### src/rtl/uart_reg_responder_if.sv
//==============================================================================
// uart_reg_responder_if : byte handshake between the UART and the responder
// Rev 1.0 - initial release
//==============================================================================
`default_nettype none

interface uart_reg_responder_if;
  logic       i_Rx_DV;
  logic [7:0] i_Rx_Byte;
  logic       o_Tx_DV;
  logic [7:0] o_Tx_Byte;
  logic       i_Tx_Active;
  logic       i_Tx_Done;

  // slave = responder side, master = UART side
  modport slave (
    input  i_Rx_DV,
    input  i_Rx_Byte,
    input  i_Tx_Active,
    input  i_Tx_Done,
    output o_Tx_DV,
    output o_Tx_Byte
  );

  modport master (
    output i_Rx_DV,
    output i_Rx_Byte,
    output i_Tx_Active,
    output i_Tx_Done,
    input  o_Tx_DV,
    input  o_Tx_Byte
  );
endinterface

`default_nettype wire

### src/rtl/uart_reg_responder.sv
//==============================================================================
// uart_reg_responder : UART byte command responder for eight 8-bit registers
// Rev 1.0 - initial release
//==============================================================================
`default_nettype none

module uart_reg_responder #(
  parameter int TIMEOUT_CLKS = 3480
) (
  input  wire logic                i_Clock,
  input  wire logic                i_Rst_L,
  uart_reg_responder_if.slave      bus,
  output logic [63:0]              o_Regs,
  output logic                     o_Busy,
  output logic                     o_Overrun
);

  localparam int CNT_W = (TIMEOUT_CLKS > 1) ? $clog2(TIMEOUT_CLKS) : 1;
  localparam logic [CNT_W-1:0] CNT_LAST = CNT_W'(TIMEOUT_CLKS - 1);
  localparam logic [7:0] ACK = 8'h06;
  localparam logic [7:0] NAK = 8'h15;

  typedef enum logic [1:0] {
    ST_IDLE      = 2'd0,
    ST_WAIT_DATA = 2'd1,
    ST_SEND      = 2'd2,
    ST_WAIT_DONE = 2'd3
  } state_t;

  state_t           state_q, state_d;
  logic [CNT_W-1:0] cnt_q, cnt_d;
  logic [2:0]       addr_q, addr_d;
  logic [7:0]       tx_byte_q, tx_byte_d;
  logic             tx_dv_q, tx_dv_d;
  logic [63:0]      regs_q, regs_d;
  logic             busy_q, busy_d;
  logic             overrun_q, overrun_d;

  always_comb begin
    state_d   = state_q;
    cnt_d     = cnt_q;
    addr_d    = addr_q;
    tx_byte_d = tx_byte_q;
    tx_dv_d   = 1'b0;
    regs_d    = regs_q;
    overrun_d = overrun_q;

    case (state_q)
      ST_IDLE: begin
        if (bus.i_Rx_DV) begin
          if (bus.i_Rx_Byte[6:3] != 4'b0000) begin
            tx_byte_d = NAK;
            state_d   = ST_SEND;
          end else if (bus.i_Rx_Byte[7]) begin
            addr_d  = bus.i_Rx_Byte[2:0];
            cnt_d   = '0;
            state_d = ST_WAIT_DATA;
          end else begin
            tx_byte_d = regs_q[{bus.i_Rx_Byte[2:0], 3'b000} +: 8];
            state_d   = ST_SEND;
          end
        end
      end

      ST_WAIT_DATA: begin
        // A byte arriving on the last counted cycle still completes the write
        if (bus.i_Rx_DV) begin
          regs_d[{addr_q, 3'b000} +: 8] = bus.i_Rx_Byte;
          tx_byte_d = ACK;
          state_d   = ST_SEND;
        end else if (cnt_q == CNT_LAST) begin
          tx_byte_d = NAK;
          state_d   = ST_SEND;
        end else begin
          cnt_d = cnt_q + CNT_W'(1);
        end
      end

      ST_SEND: begin
        if (bus.i_Rx_DV) overrun_d = 1'b1;
        if (!bus.i_Tx_Active) begin
          tx_dv_d = 1'b1;
          state_d = ST_WAIT_DONE;
        end
      end

      ST_WAIT_DONE: begin
        if (bus.i_Rx_DV) overrun_d = 1'b1;
        if (bus.i_Tx_Done) state_d = ST_IDLE;
      end

      default: state_d = ST_IDLE;
    endcase

    busy_d = (state_d != ST_IDLE);
  end

  always_ff @(posedge i_Clock or negedge i_Rst_L) begin
    if (!i_Rst_L) begin
      state_q   <= ST_IDLE;
      cnt_q     <= '0;
      addr_q    <= 3'd0;
      tx_byte_q <= 8'h00;
      tx_dv_q   <= 1'b0;
      regs_q    <= 64'd0;
      busy_q    <= 1'b0;
      overrun_q <= 1'b0;
    end else begin
      state_q   <= state_d;
      cnt_q     <= cnt_d;
      addr_q    <= addr_d;
      tx_byte_q <= tx_byte_d;
      tx_dv_q   <= tx_dv_d;
      regs_q    <= regs_d;
      busy_q    <= busy_d;
      overrun_q <= overrun_d;
    end
  end

  assign bus.o_Tx_DV   = tx_dv_q;
  assign bus.o_Tx_Byte = tx_byte_q;
  assign o_Regs        = regs_q;
  assign o_Busy        = busy_q;
  assign o_Overrun     = overrun_q;

endmodule

`default_nettype wire

### src/flat_wrapper.sv
// flat-port wrapper written by rule: the top's interface ports become plain ports
module uart_reg_responder_flat 
#(
  parameter int TIMEOUT_CLKS = 3480
)
  (i_Clock, i_Rst_L, o_Regs, o_Busy, o_Overrun, bus_i_Rx_DV, bus_i_Rx_Byte, bus_i_Tx_Active, bus_i_Tx_Done, bus_o_Tx_DV, bus_o_Tx_Byte);
  uart_reg_responder_if bus_i ();
  input  wire logic i_Clock;
  input  wire logic i_Rst_L;
  output logic [63:0] o_Regs;
  output logic o_Busy;
  output logic o_Overrun;
  input wire logic [$bits(bus_i.i_Rx_DV)-1:0] bus_i_Rx_DV;
  input wire logic [$bits(bus_i.i_Rx_Byte)-1:0] bus_i_Rx_Byte;
  input wire logic [$bits(bus_i.i_Tx_Active)-1:0] bus_i_Tx_Active;
  input wire logic [$bits(bus_i.i_Tx_Done)-1:0] bus_i_Tx_Done;
  output wire logic [$bits(bus_i.o_Tx_DV)-1:0] bus_o_Tx_DV;
  output wire logic [$bits(bus_i.o_Tx_Byte)-1:0] bus_o_Tx_Byte;
  assign bus_i.i_Rx_DV = bus_i_Rx_DV;
  assign bus_i.i_Rx_Byte = bus_i_Rx_Byte;
  assign bus_i.i_Tx_Active = bus_i_Tx_Active;
  assign bus_i.i_Tx_Done = bus_i_Tx_Done;
  assign bus_o_Tx_DV = bus_i.o_Tx_DV;
  assign bus_o_Tx_Byte = bus_i.o_Tx_Byte;
  uart_reg_responder #(.TIMEOUT_CLKS(TIMEOUT_CLKS)) u_core (.i_Clock(i_Clock), .i_Rst_L(i_Rst_L), .bus(bus_i), .o_Regs(o_Regs), .o_Busy(o_Busy), .o_Overrun(o_Overrun));
endmodule
### config.mk
export PLATFORM = asap7
export DESIGN_NAME = uart_reg_responder_flat
export DESIGN_NICKNAME = d
export VERILOG_FILES = /design/src/rtl/uart_reg_responder_if.sv /design/src/rtl/uart_reg_responder.sv /design/src/flat_wrapper.sv
export SDC_FILE = /design/constraint.sdc
export NUM_CORES = 1
export LEC_CHECK = 0
export BUFFER_PORTS_ARGS = -buffer_cell BUFx2_ASAP7_75t_R
export CAP_MARGIN = 20
export CORE_MARGIN = 2
export CORE_UTILIZATION = 46
export CORNER = TC
export CTS_CLUSTER_SIZE = 12
export DETAILED_ROUTE_END_ITERATION = 7
export GPL_ROUTABILITY_DRIVEN = 0
export HOLD_SLACK_MARGIN = 8.0
export PLACE_DENSITY = 0.79
export SYNTH_ARGS = -nofsm -noshare
export SYNTH_HDL_FRONTEND = slang
export SYNTH_SLANG_ARGS = --single-unit
### constraint.sdc
# times in ps, capacitances in fF
create_clock -name i_Clock -period 290 [get_ports i_Clock]
set_input_delay 72.5 -clock i_Clock [delete_from_list [all_inputs] [get_ports i_Clock]]
set_output_delay 72.5 -clock i_Clock [all_outputs]
set_load 1 [all_outputs]
== Yosys cells after proc, flatten, opt, wreduce, memory -nomap -nowiden ==
Cells that the tools add are included.
Storage, ports and cells
  input port bits: 13
  logic and storage cells: 58
  output and inout port bits: 75
  register bits after elaboration: 92
Cells by class
  muxes and demuxes: 23
  eq/ne operators: 11
  shifts and indexed selects: 3
  reduce and logical (&&, ||, !) cells: 10
  add/subtract/negate cells: 2
  bitwise operators: 1
Operators by type and width (count)
  $bwmux 64: 1
  $shift 8x8->64 const A: 1
  $shiftx 64x7->8: 1
  $shiftx 8x8->64: 1
  $mux 12: 5
  $mux 8: 5
  $pmux 12 s2: 1
  $pmux 8 s2: 1
  $mux 2: 7
  $add 12x1->12 const B: 1
  $eq 12x12->1 const B: 1
  $ne 2x2->1 const B: 5
  $neg 6->8: 1
  $pmux 2 s4: 1
  $reduce_and 4->1: 2
  $ne 3x2->1 const B: 2
  $reduce_and 6->1: 1
  $eq 2x2->1 const B: 2
  $reduce_and 2->1: 2
  $reduce_bool 2->1: 2
  $reduce_bool 4->1: 1
  $eq 2x1->1 const B: 1
  $logic_not 2->1: 1
  $mux 1: 2
  other kinds (2): 2

== Longest topological paths before layout ==
Gate-level depths: netlist of run 1.
  word-level depth: 5
  gate-level depth with buffers: 8
  depth with buffers taken out: 6

== Least setup slack after synthesis of run 1 ==
No wires, ideal clock.
  kind: register to register
  start: register u_core.cnt_q[0]
  end: register u_core.cnt_q[11]
  clock period less this slack: 309.1 ps
  setup time: 18.5 ps
  required time: 271.5 ps
  arrival time: 290.6 ps
  path buffers: 0
  cell stages (with the launch flop): 7
  setup slack: -19.1 ps
  cell sequence: DFFASRHQNx1 > OR4x2 > OR4x1 > OR4x1 > AOI211x1 > XNOR2x1 > AND2x4
On the way
  longest elaborated chain between the ends: 4
  elaborated cells on any way between the ends: 7
  classes of those cells: add/sub: 1; eq/ne: 2; mux: 3; reduce/logical: 1
Ends and longest elaborated chain
  start, declared: RTL line uart_reg_responder.sv:31  | logic [CNT_W-1:0] cnt_q, cnt_d;
  start signal, assigned: RTL line uart_reg_responder.sv:110  | cnt_q <= cnt_d;
  $add 12x1->12: RTL line uart_reg_responder.sv:75  | cnt_d = cnt_q + CNT_W'(1);
  $mux 12: RTL line uart_reg_responder.sv:71  | end else if (cnt_q == CNT_LAST) begin
  $mux 12: RTL line uart_reg_responder.sv:67  | if (bus.i_Rx_DV) begin
  $pmux 12 s2: RTL line uart_reg_responder.sv:48  | case (state_q)
Several ways; a longest one is shown, not always the timed one. The select of a mux whose other input is x is not followed.
A chain may end at the register's enable or synchronous reset.

== Worst setup path in the final report of run 1 ==
  start: register u_core.cnt_q[3]
  end: register u_core.cnt_q[8]
Same word-level chain as after synthesis.

==> results of run 1 <==
per-stage QoR:
stage | setup WS [ps] | instance area, um^2
5_1_grt | -1.17 | 87.8
3_3_place_gp | -15.5 | 85.9
3_5_place_dp | -17.4 | 85.9
6_report | 1.68 | 87.8
4_1_cts | 2.46 | 87.8
2_1_floorplan | -15.0 | 75.9
Yosys cell counts, types with 3 or more instances:
master,n,share of area
OAI21x1,8,0.013
BUFx6f,3,0.0061
AND3x1,8,0.0098
DFFASRHQNx1,92,0.49
OR4x1,9,0.013
NAND2x1,78,0.095
NOR2x1,29,0.035
BUFx2,27,0.028
AO21x1,39,0.048
XOR2x2,3,0.0067
AND2x2,9,0.011
INVx1,87,0.053
OR3x1,20,0.024
OA211x2,32,0.052
OA21x2,48,0.069
OR2x2,5,0.0061
BUFx3,4,0.0049
AO32x1,4,0.0065
state kept, by name, summed over array words and instances (netlist names):
signal	count
u_core.state_q	2
u_core.bus.o_Tx_DV	1
u_core.addr_q	3
u_core.o_Overrun	1
u_core.o_Regs	64
u_core.o_Busy	1
u_core.bus.o_Tx_Byte	8
u_core.cnt_q	12
area by class of cell:
class	instances	area [um^2]
sequential	92	34.9
fill	786	62.4
multi-input combinational	305	29.7
clock buffer	12	1.37
clock inverter	4	0.379
inverter	87	3.81
tie	92	4.02
tap	90	2.62
timing repair buffer	135	11.1
critical path, stage by stage, from the launching register on:
cell         delay, ps
DFFASRHQNx1         66
OR4x2               47
OR4x1               45
OR2x2               27
AO21x2              31
XOR2x2              35
AND2x2              19
layer usage:
metal,routed length [um],vias to the layer above,part of all wire
M1,-,1985,-
M2,542,2916,0.33
M3,827,353,0.50
M4,216,58,0.13
M5,57,3,0.035
M6,2,0,0.0012
M7,0,-,0
final timing paths:
check / start / cells past startpoint / endpoint / slack [ps]
min in group i_Clock: bus_i_Tx_Active / 3 / u_core.bus.o_Tx_DV$_DFF_PN0_ / 24
max: u_core.cnt_q[3]$_DFFE_PN0P_ / 6 / u_core.cnt_q[8]$_DFFE_PN0P_ / 2
min reg2reg: u_core.bus.o_Tx_Byte[1]$_DFFE_PN0P_ / 1 / u_core.bus.o_Tx_Byte[1]$_DFFE_PN0P_ / 57
min: i_Rst_L / 2 / u_core.cnt_q[10]$_DFFE_PN0P_ / 22
max reg2reg: u_core.cnt_q[3]$_DFFE_PN0P_ / 6 / u_core.cnt_q[8]$_DFFE_PN0P_ / 2
max in group asynchronous: i_Rst_L / 3 / u_core.o_Regs[12]$_DFFE_PN0P_ / 174
cell usage in the layout (no fill, tap or decap), types with 19 or more instances in the layout:
cell / count
NAND2x1: 78
OR3x1: 19
OA211x2: 32
BUFx2: 88
INVx1: 87
TIEHIx1: 92
NOR2x1: 29
OA21x2: 48
BUFx3: 39
DFFASRHQNx1: 92
AO21x1: 38
power breakdown:
part | switching (mW) | internal, mW
combinational | 0.238 | 0.292
sequential | 0.0975 | 0.492
clock | 0.133 | 0.0930
cell families after synthesis:
logic type / share of synthesized area
compound gates: 0.198
xor+xnor: 0.00917
buf+inv: 0.0970
flops: 0.488
other cells: 0.000612
simple gates: 0.208
repair_timing:
action / in CTS / in global routing
pin swaps: 2 / 1
gates cloned: 0 / 0
setup buffers: 1 / 0
hold buffers: 1 / 0
resized for setup: 0 / 1
setup endpoints to repair: 2 / 4
endpoints found under the hold margin: 20 / 0
==> impl_metrics.json, run 1 <==
{
  "async_reset_ff_frac": 1.00,
  "grt.m4_usage": 0.0339,
  "setup_viol_count_final": 0,
  "hold_path.class": "in -> async",
  "setup.worst_path.class": "reg -> reg",
  "global_route.usage.m2": 0.154,
  "cellLeakagePower_nw": 71.0,
  "run_status": "complete, no violations",
  "grt_use_total": 0.0745,
  "cts_buffer_depth": 2,
  "synth-seq-area-share": 0.488,
  "floorplan.initialDensity": 0.476,
  "syn-cell-area_um2": 71.5,
  "grt_first_pass_wirelength_um": 2550,
  "die_width_um": 16.5,
  "std_cell_rows": 45,
  "grt_max_degree": 42,
  "peakVddDrop_mv": 4.30,
  "grt_util_m3": 0.154,
  "synth_flop_cell": "DFFASRHQNx1",
  "fin_crit_sh": 0.994,
  "arrival_ps": 337,
  "netlist_instances": 521,
  "synth_cell_types": 32,
  "ys_seq_elements": 92,
  "die_y_um": 16.5,
  "num_vias": 5315,
  "gr_overflow_total": 0,
  "coreArea_um2": 150,
  "drt_iter0_drc": 123,
  "max_slew.worst_pin.slew_ps": 104,
  "worst_setup_path_end_kind": "register",
  "average_vias_per_placed_instance": 6.51,
  "design.portCount": 88,
  "yosysWarnings": 1,
  "power.density_cell_area_mw_per_mm2": 15300,
  "critical_path_source_type": "register",
  "fmax_ghz": 3.47,
  "grt_setup_unrepaired": "true",
  "detail_route.wirelength_um": 1650,
  "postLayoutCoreUtil": 0.585,
  "setup_tns_ps": 0,
  "worst_skew_pair.late_latency_ps": 67,
  "placement.io_buffers": 87,
  "cts-htree-levels": 3,
  "worst_hold_slack_across_all_endpoints_ps": 22.0,
  "layout_cell_share_with_drive_strength_beyond_1": 0.349,
  "numClockSinks": 92,
  "required_ps": 339,
  "first_global_vias": 4927,
  "report.final.hold_viol_count": 0,
  "postRouteAntennaNets": 0,
  "period_minus_slack_ps": 288,
  "die-area_um2": 271,
  "slew_violations": 0,
  "placed_cells_incl_taps": 799,
  "post_synth.cell_area_avg_um2": 0.137,
  "cts-buffers-inserted": 9,
  "detail_routed_net_length_per_standard_cell_um": 2.01,
  "final_nets": 735,
  "hpwlAfterDp_um": 1280,
  "clock_tree_from_tritoncts": "done",
  "slew_headroom": 0.676,
  "total_power_mw": 1.34,
  "crit_fanout": 4,
  "insertedDiodeCount": 0,
  "drt-pass1-iter-count": 4,
  "final_cell_count_no_fill": 817,
  "drc": 0,
  "grt_max_usage_layer": "M2",
  "clockRootBuffer": "BUFx4",
  "clkSlewWorstSetupHoldPaths_ps": 27,
  "area_growth_syn_to_layout_pct": 22.8,
  "fin_worst_skew_ps": 5.23,
  "max_cap_viol_count": 0
}
No activity file was read; power rests on OpenSTA's default activity.
==> inputs of run 2 (changes only) <==
Clock period 290 ps to 250 ps, I/O delays scaled along.
==> run 2 against run 1 <==
Compared with the run above: the flow now finishes with violations (negative setup slack); highest routed layer is now M5; critical path depth unchanged; sequential share of layout area down 3.2 points; first-iteration DRC count up 8.1%; clock-buffer cell count down 1; wire length up 5.7%; via count up 5.1%; largest power group is now combinational cells.
==> impl_metrics.json, run 2 (synthesis results as in run 1) <==
{
  "max_cap_viol_count": 0,
  "die_width_um": 16.5,
  "hpwlAfterDp_um": 1280,
  "slew_violations": 0,
  "fin_worst_skew_ps": 5.02,
  "setup_viol_count_final": 75,
  "std_cell_rows": 45,
  "insertedDiodeCount": 0,
  "layout_commonest_cell": "BUFx3",
  "die-area_um2": 271,
  "regToRegEndpoint": "u_core.cnt_q[11]$_DFFE_PN0P_",
  "average_vias_per_placed_instance": 6.41,
  "grt_max_degree": 35,
  "drc": 0,
  "placement.io_buffers": 87,
  "period_minus_slack_ps": 284,
  "area_growth_syn_to_layout_pct": 33.7,
  "worstHoldPathCells": 3,
  "detail_routed_net_length_per_standard_cell_um": 2.00,
  "numClockSinks": 92,
  "layout_cell_share_with_drive_strength_beyond_1": 0.437,
  "postLayoutCoreUtil": 0.637,
  "die_y_um": 16.5,
  "drt-pass1-iter-count": 4,
  "first_global_vias": 5037,
  "cellLeakagePower_nw": 85.7,
  "floorplan.initialDensity": 0.476,
  "grt_first_pass_wirelength_um": 2590,
  "max_slew.worst_pin.slew_ps": 96.2,
  "coreArea_um2": 150,
  "detail_route.wirelength_um": 1740,
  "timing.final.ws_setup_ps": -34.4,
  "cts-htree-levels": 3,
  "postRouteAntennaNets": 0,
  "crit_fanout": 3,
  "timing.hold.worst.start": "bus_i_Tx_Active",
  "clock_tree_from_tritoncts": "done",
  "number_of_cell_instances_on_the_worst_register_to_register_path": 6,
  "r2r_start": "u_core.cnt_q[2]$_DFFE_PN0P_",
  "run_status": "complete, but fails checks",
  "required_ps": 300,
  "arrival_ps": 335,
  "grt_use_total": 0.0752,
  "worst_skew_pair.late_latency_ps": 68,
  "slew_headroom": 0.699,
  "worst_setup_path_end_kind": "register",
  "cts-buffers-inserted": 9,
  "worstHoldEndpoint": "u_core.bus.o_Tx_DV$_DFF_PN0_",
  "setup_tns_ps": -765,
  "drt_iter0_drc": 133,
  "fin_crit_sh": 1.14,
  "clockRootBuffer": "BUFx4",
  "hold_path.class": "in -> reg",
  "reg2reg_slack_ps": -34,
  "setup.worst_path.class": "reg -> reg",
  "clkSlewWorstSetupHoldPaths_ps": 29,
  "final_nets": 790,
  "report.final.hold_viol_count": 0,
  "design.portCount": 88,
  "power.density_cell_area_mw_per_mm2": 17800,
  "gr_overflow_total": 0,
  "cts_buffer_depth": 2,
  "failing_checks": "negative setup slack",
  "num_vias": 5585,
  "layout.cells.most_common_list": "BUFx3 (93), DFFASRHQNx1 (92), TIEHIx1 (92)",
  "fmax_ghz": 3.52,
  "grt_setup_unrepaired": "true",
  "peakVddDrop_mv": 5.02,
  "largest_register_ffs": 64,
  "critical_path_source_type": "register"
}
==> run 2: final cells by class <==
| type | instances | area [um^2] |
|---|---|---|
| Clock buffer | 11 | 1.30 |
| Clock inverter | 4 | 0.394 |
| Fill cell | 729 | 54.6 |
| Inverter | 87 | 3.81 |
| Multi-Input combinational cell | 305 | 31.8 |
| Sequential cell | 92 | 34.9 |
| Tap cell | 90 | 2.62 |
| Tie cell | 92 | 4.02 |
| Timing Repair Buffer | 190 | 16.9 |
==> run 2: worst max path at each step <==
stage / from / end / slack [ps]
final: u_core.cnt_q[2]$_DFFE_PN0P_ / u_core.cnt_q[11]$_DFFE_PN0P_ / -34
after global routing: u_core.cnt_q[2]$_DFFE_PN0P_ / u_core.cnt_q[11]$_DFFE_PN0P_ / -43
after CTS: u_core.cnt_q[2]$_DFFE_PN0P_ / u_core.cnt_q[8]$_DFFE_PN0P_ / -31
after detailed placement: bus_i_Rx_Byte[6] / u_core.cnt_q[8]$_DFFE_PN0P_ / -49
after global placement: bus_i_Rx_Byte[6] / u_core.cnt_q[8]$_DFFE_PN0P_ / -48
after floorplan: u_core.cnt_q[0]$_DFFE_PN0P_ / u_core.cnt_q[11]$_DFFE_PN0P_ / -55
==> run 2: repair_timing <==
action	in CTS	in global routing
endpoints found under the setup margin	75	104
cloned	0	3
setup buffers	11	27
endpoints found under the hold margin	26	0
hold buffers	1	0
gates resized for setup	6	37
pin swaps	18	13
==> run 2: report_power, final <==
group / internal (mW) / total, mW / leakage [nW] / switching, mW
Sequential: 0.571 / 0.675 / 17.0 / 0.104
Clock: 0.104 / 0.259 / 2.11 / 0.154
Combinational: 0.444 / 0.770 / 66.5 / 0.327
==> run 2: metal layers <==
metal | part of all wire | wire (um) | track usage | vias up
M7 | 0 | 0 | 0 | -
M6 | 0 | 0 | 0 | 0
M5 | 0.036 | 63 | 0.0212 | 0
M4 | 0.12 | 202 | 0.0304 | 63
M3 | 0.52 | 903 | 0.160 | 361
M2 | 0.33 | 570 | 0.154 | 3067
M1 | - | - | - | 2094
==> run 2: metrics by stage <==
stage | worst slack, ps | power [mW] | instance area, um^2 | std cells | hold slack [ps]
detailed placement | -48.8 | 1.36 | 88.6 | 814 | 59.0
floorplan | -55.0 | 1.13 | 78.9 | 612 | 41.3
global placement | -47.9 | 1.35 | 88.6 | 814 | 57.3
finish | -34.4 | 1.70 | 95.6 | 871 | 14.2
CTS | -31.1 | 1.63 | 91.7 | 841 | 12.8
global route | -42.6 | 1.77 | 95.6 | 871 | 12.8
==> run 2: worst max-delay path, stage by stage, from the launching register on <==
cell and delay, ps:
DFFASRHQNx1 66, OR4x2 50, OR4x1 42, OR4x1 42, AOI211x1 22, XNOR2x1 26
AND2x4 20
==> inputs of run 3 (changes only) <==
Settings changed: CORE_ASPECT_RATIO from default to 1.4.
==> run 3 against run 2 <==
Compared with the run above: the flow still finishes with violations (negative setup slack); highest routed layer unchanged; via count up 1.4%; flip-flop and latch count unchanged; critical path depth unchanged.
==> impl_metrics.json, run 3 (synthesis results as in run 1) <==
{
  "die_width_um": 14.5,
  "fillCellCount": 774,
  "worst_setup_path_end_kind": "register",
  "largest_register_ffs": 64,
  "slew_headroom": 0.648,
  "detail_routed_net_length_per_standard_cell_um": 2.09,
  "std_cell_rows": 54,
  "clockRootBuffer": "BUFx4",
  "max_slew.worst_pin.slew_ps": 113,
  "setup_viol_count_final": 77,
  "clkSlewWorstSetupHoldPaths_ps": 27,
  "fin_worst_skew_ps": 4.22,
  "average_vias_per_placed_instance": 6.41,
  "drc": 0,
  "die_y_um": 18.8,
  "gr_overflow_total": 0,
  "proportion_of_power_drawn_by_combinational_gates": 0.451,
  "timing.critical_path.cells": "OR4x2 -> OR4x1 -> OR4x1 -> AOI211x1 -> XNOR2x1 -> AND2x4",
  "grt_first_pass_wirelength_um": 2780,
  "m4RoutedLength_um": 199,
  "postRouteAntennaNets": 0,
  "period_minus_slack_ps": 288,
  "power_switching_mw": 0.587,
  "setup.worst_path.class": "reg -> reg",
  "critical_path_source_type": "register",
  "slew_violations": 0,
  "dp_slack_ps": -54.5,
  "seqCellArea_um2": 34.9,
  "reg2reg_slack_ps": -38,
  "clkPwrFrac": 0.148,
  "arrival_ps": 337,
  "hold_path.class": "in -> reg",
  "p_int_mw": 1.11,
  "fmax_ghz": 3.47,
  "route.m3.wl_um": 1010,
  "drt-pass1-iter-count": 4,
  "path_buf_inv": 0,
  "design_area_um2": 95.5,
  "grt_use_total": 0.0793,
  "design.portCount": 88,
  "cts-buffers-inserted": 9,
  "report.final.hold_viol_count": 0,
  "worst_path_max_delay_cell": "DFFASRHQNx1",
  "crit_path_frequent_cell": "OR4x1",
  "setup_tns_ps": -1072,
  "required_ps": 299,
  "num_vias": 5661,
  "grt_max_degree": 32,
  "floorplan.initialDensity": 0.468,
  "worst_skew_pair.late_latency_ps": 65,
  "failing_checks": "negative setup slack",
  "cts-htree-levels": 3,
  "numClockSinks": 92,
  "worst_hold_slack_across_all_endpoints_ps": 16.8,
  "grt_setup_unrepaired": "true",
  "power_frac_seq": 0.401,
  "drt_iter0_drc": 134,
  "cts_buffer_depth": 2,
  "slowest_delay_ps": 66,
  "area_growth_syn_to_layout_pct": 33.5,
  "drt-m2-wl_um": 556,
  "layout_cell_share_with_drive_strength_beyond_1": 0.439,
  "detail_route.wirelength_um": 1850,
  "insertedDiodeCount": 0,
  "placement.io_buffers": 87,
  "detailed_place.area_um2": 89.1,
  "final_nets": 784,
  "run_status": "complete, but fails checks",
  "fin_crit_sh": 1.15,
  "routed.top_layer": "M5",
  "die-area_um2": 273,
  "clock_tree_from_tritoncts": "done",
  "coreArea_um2": 153,
  "postLayoutCoreUtil": 0.625,
  "first_global_vias": 5263,
  "layout.cells.most_common_list": "DFFASRHQNx1 (92), TIEHIx1 (92), INVx1 (86), BUFx3 (86), BUFx2 (81)",
  "peakVddDrop_mv": 8.25,
  "hpwlAfterDp_um": 1360,
  "crit_fanout": 3,
  "timing.final.ws_setup_ps": -38.0,
  "multi_input_gate_area_um2": 32.1,
  "p_sw_frac": 0.345,
  "max_cap_viol_count": 0,
  "worst_path_dominant_cell_family": "simple AND/OR/NAND/NOR gates",
  "power.density_cell_area_mw_per_mm2": 17800,
  "cellLeakagePower_nw": 83.4
}
-- run 3: cell count changes in the layout (fill, tap and decap cells not counted), moves of 3 or more --
cell     before  now
BUFx2        75   81
BUFx3        93   86
BUFx4f        0    3
BUFx6f       21   15
NAND2x1      53   50
NAND2x2      25   28
-- run 3: per-stage QoR --
step                      power [mW]  cells
final                           1.70    883
after global placement          1.36    834
after floorplan                 1.13    612
after CTS                       1.64    864
after global routing            1.76    883
after detailed placement        1.37    834
-- run 3: repair_timing --
action	4_1_cts	5_1_grt
endpoints found under the setup margin	69	93
pin swaps	10	8
setup buffers	12	17
resized for setup	8	36
hold buffers	1	0
gates cloned	2	3
endpoints found under the hold margin	17	0
-- run 3: layer usage --
metal  up-vias  global-route usage
M7           -                   0
M6           0                   0
M5           0              0.0278
M4          64              0.0220
M3         419               0.178
M2        3096               0.155
M1        2082                   -
-- run 3: cell type report --
| class | count | area share |
|---|---|---|
| sequential | 92 | 0.365 |
| multi-input combinational | 305 | 0.336 |
| timing repair buffer | 184 | 0.166 |
| tie | 92 | 0.0422 |
| inverter | 87 | 0.0400 |
| tap | 108 | 0.0330 |
| clock buffer | 12 | 0.0144 |
| clock inverter | 3 | 0.00260 |
-- run 3: final timing paths --
kind	cells past startpoint	to	from
worst max-delay path	6	u_core.cnt_q[11]$_DFFE_PN0P_	u_core.cnt_q[3]$_DFFE_PN0P_
worst min-delay path	3	u_core.bus.o_Tx_DV$_DFF_PN0_	bus_i_Tx_Active
worst max register to register	6	u_core.cnt_q[11]$_DFFE_PN0P_	u_core.cnt_q[3]$_DFFE_PN0P_
worst min register to register	1	u_core.bus.o_Tx_Byte[1]$_DFFE_PN0P_	u_core.bus.o_Tx_Byte[1]$_DFFE_PN0P_
max in group asynchronous	3	u_core.bus.o_Tx_Byte[6]$_DFFE_PN0P_	i_Rst_L
min in group asynchronous	2	u_core.cnt_q[1]$_DFFE_PN0P_	i_Rst_L
-- run 3: tightest hold or removal path, stage by stage --
cell and delay [ps]:
BUFx2 15, INVx1 7, AND3x1 15
-- run 3: power by group through the flow --
stage	combinational [mW]	sequential [mW]	clock, mW
after detailed placement	0.677	0.695	0
after floorplan	0.433	0.700	0
after global routing	0.806	0.689	0.263
after CTS	0.707	0.683	0.251
final	0.767	0.681	0.252
after global placement	0.666	0.690	0
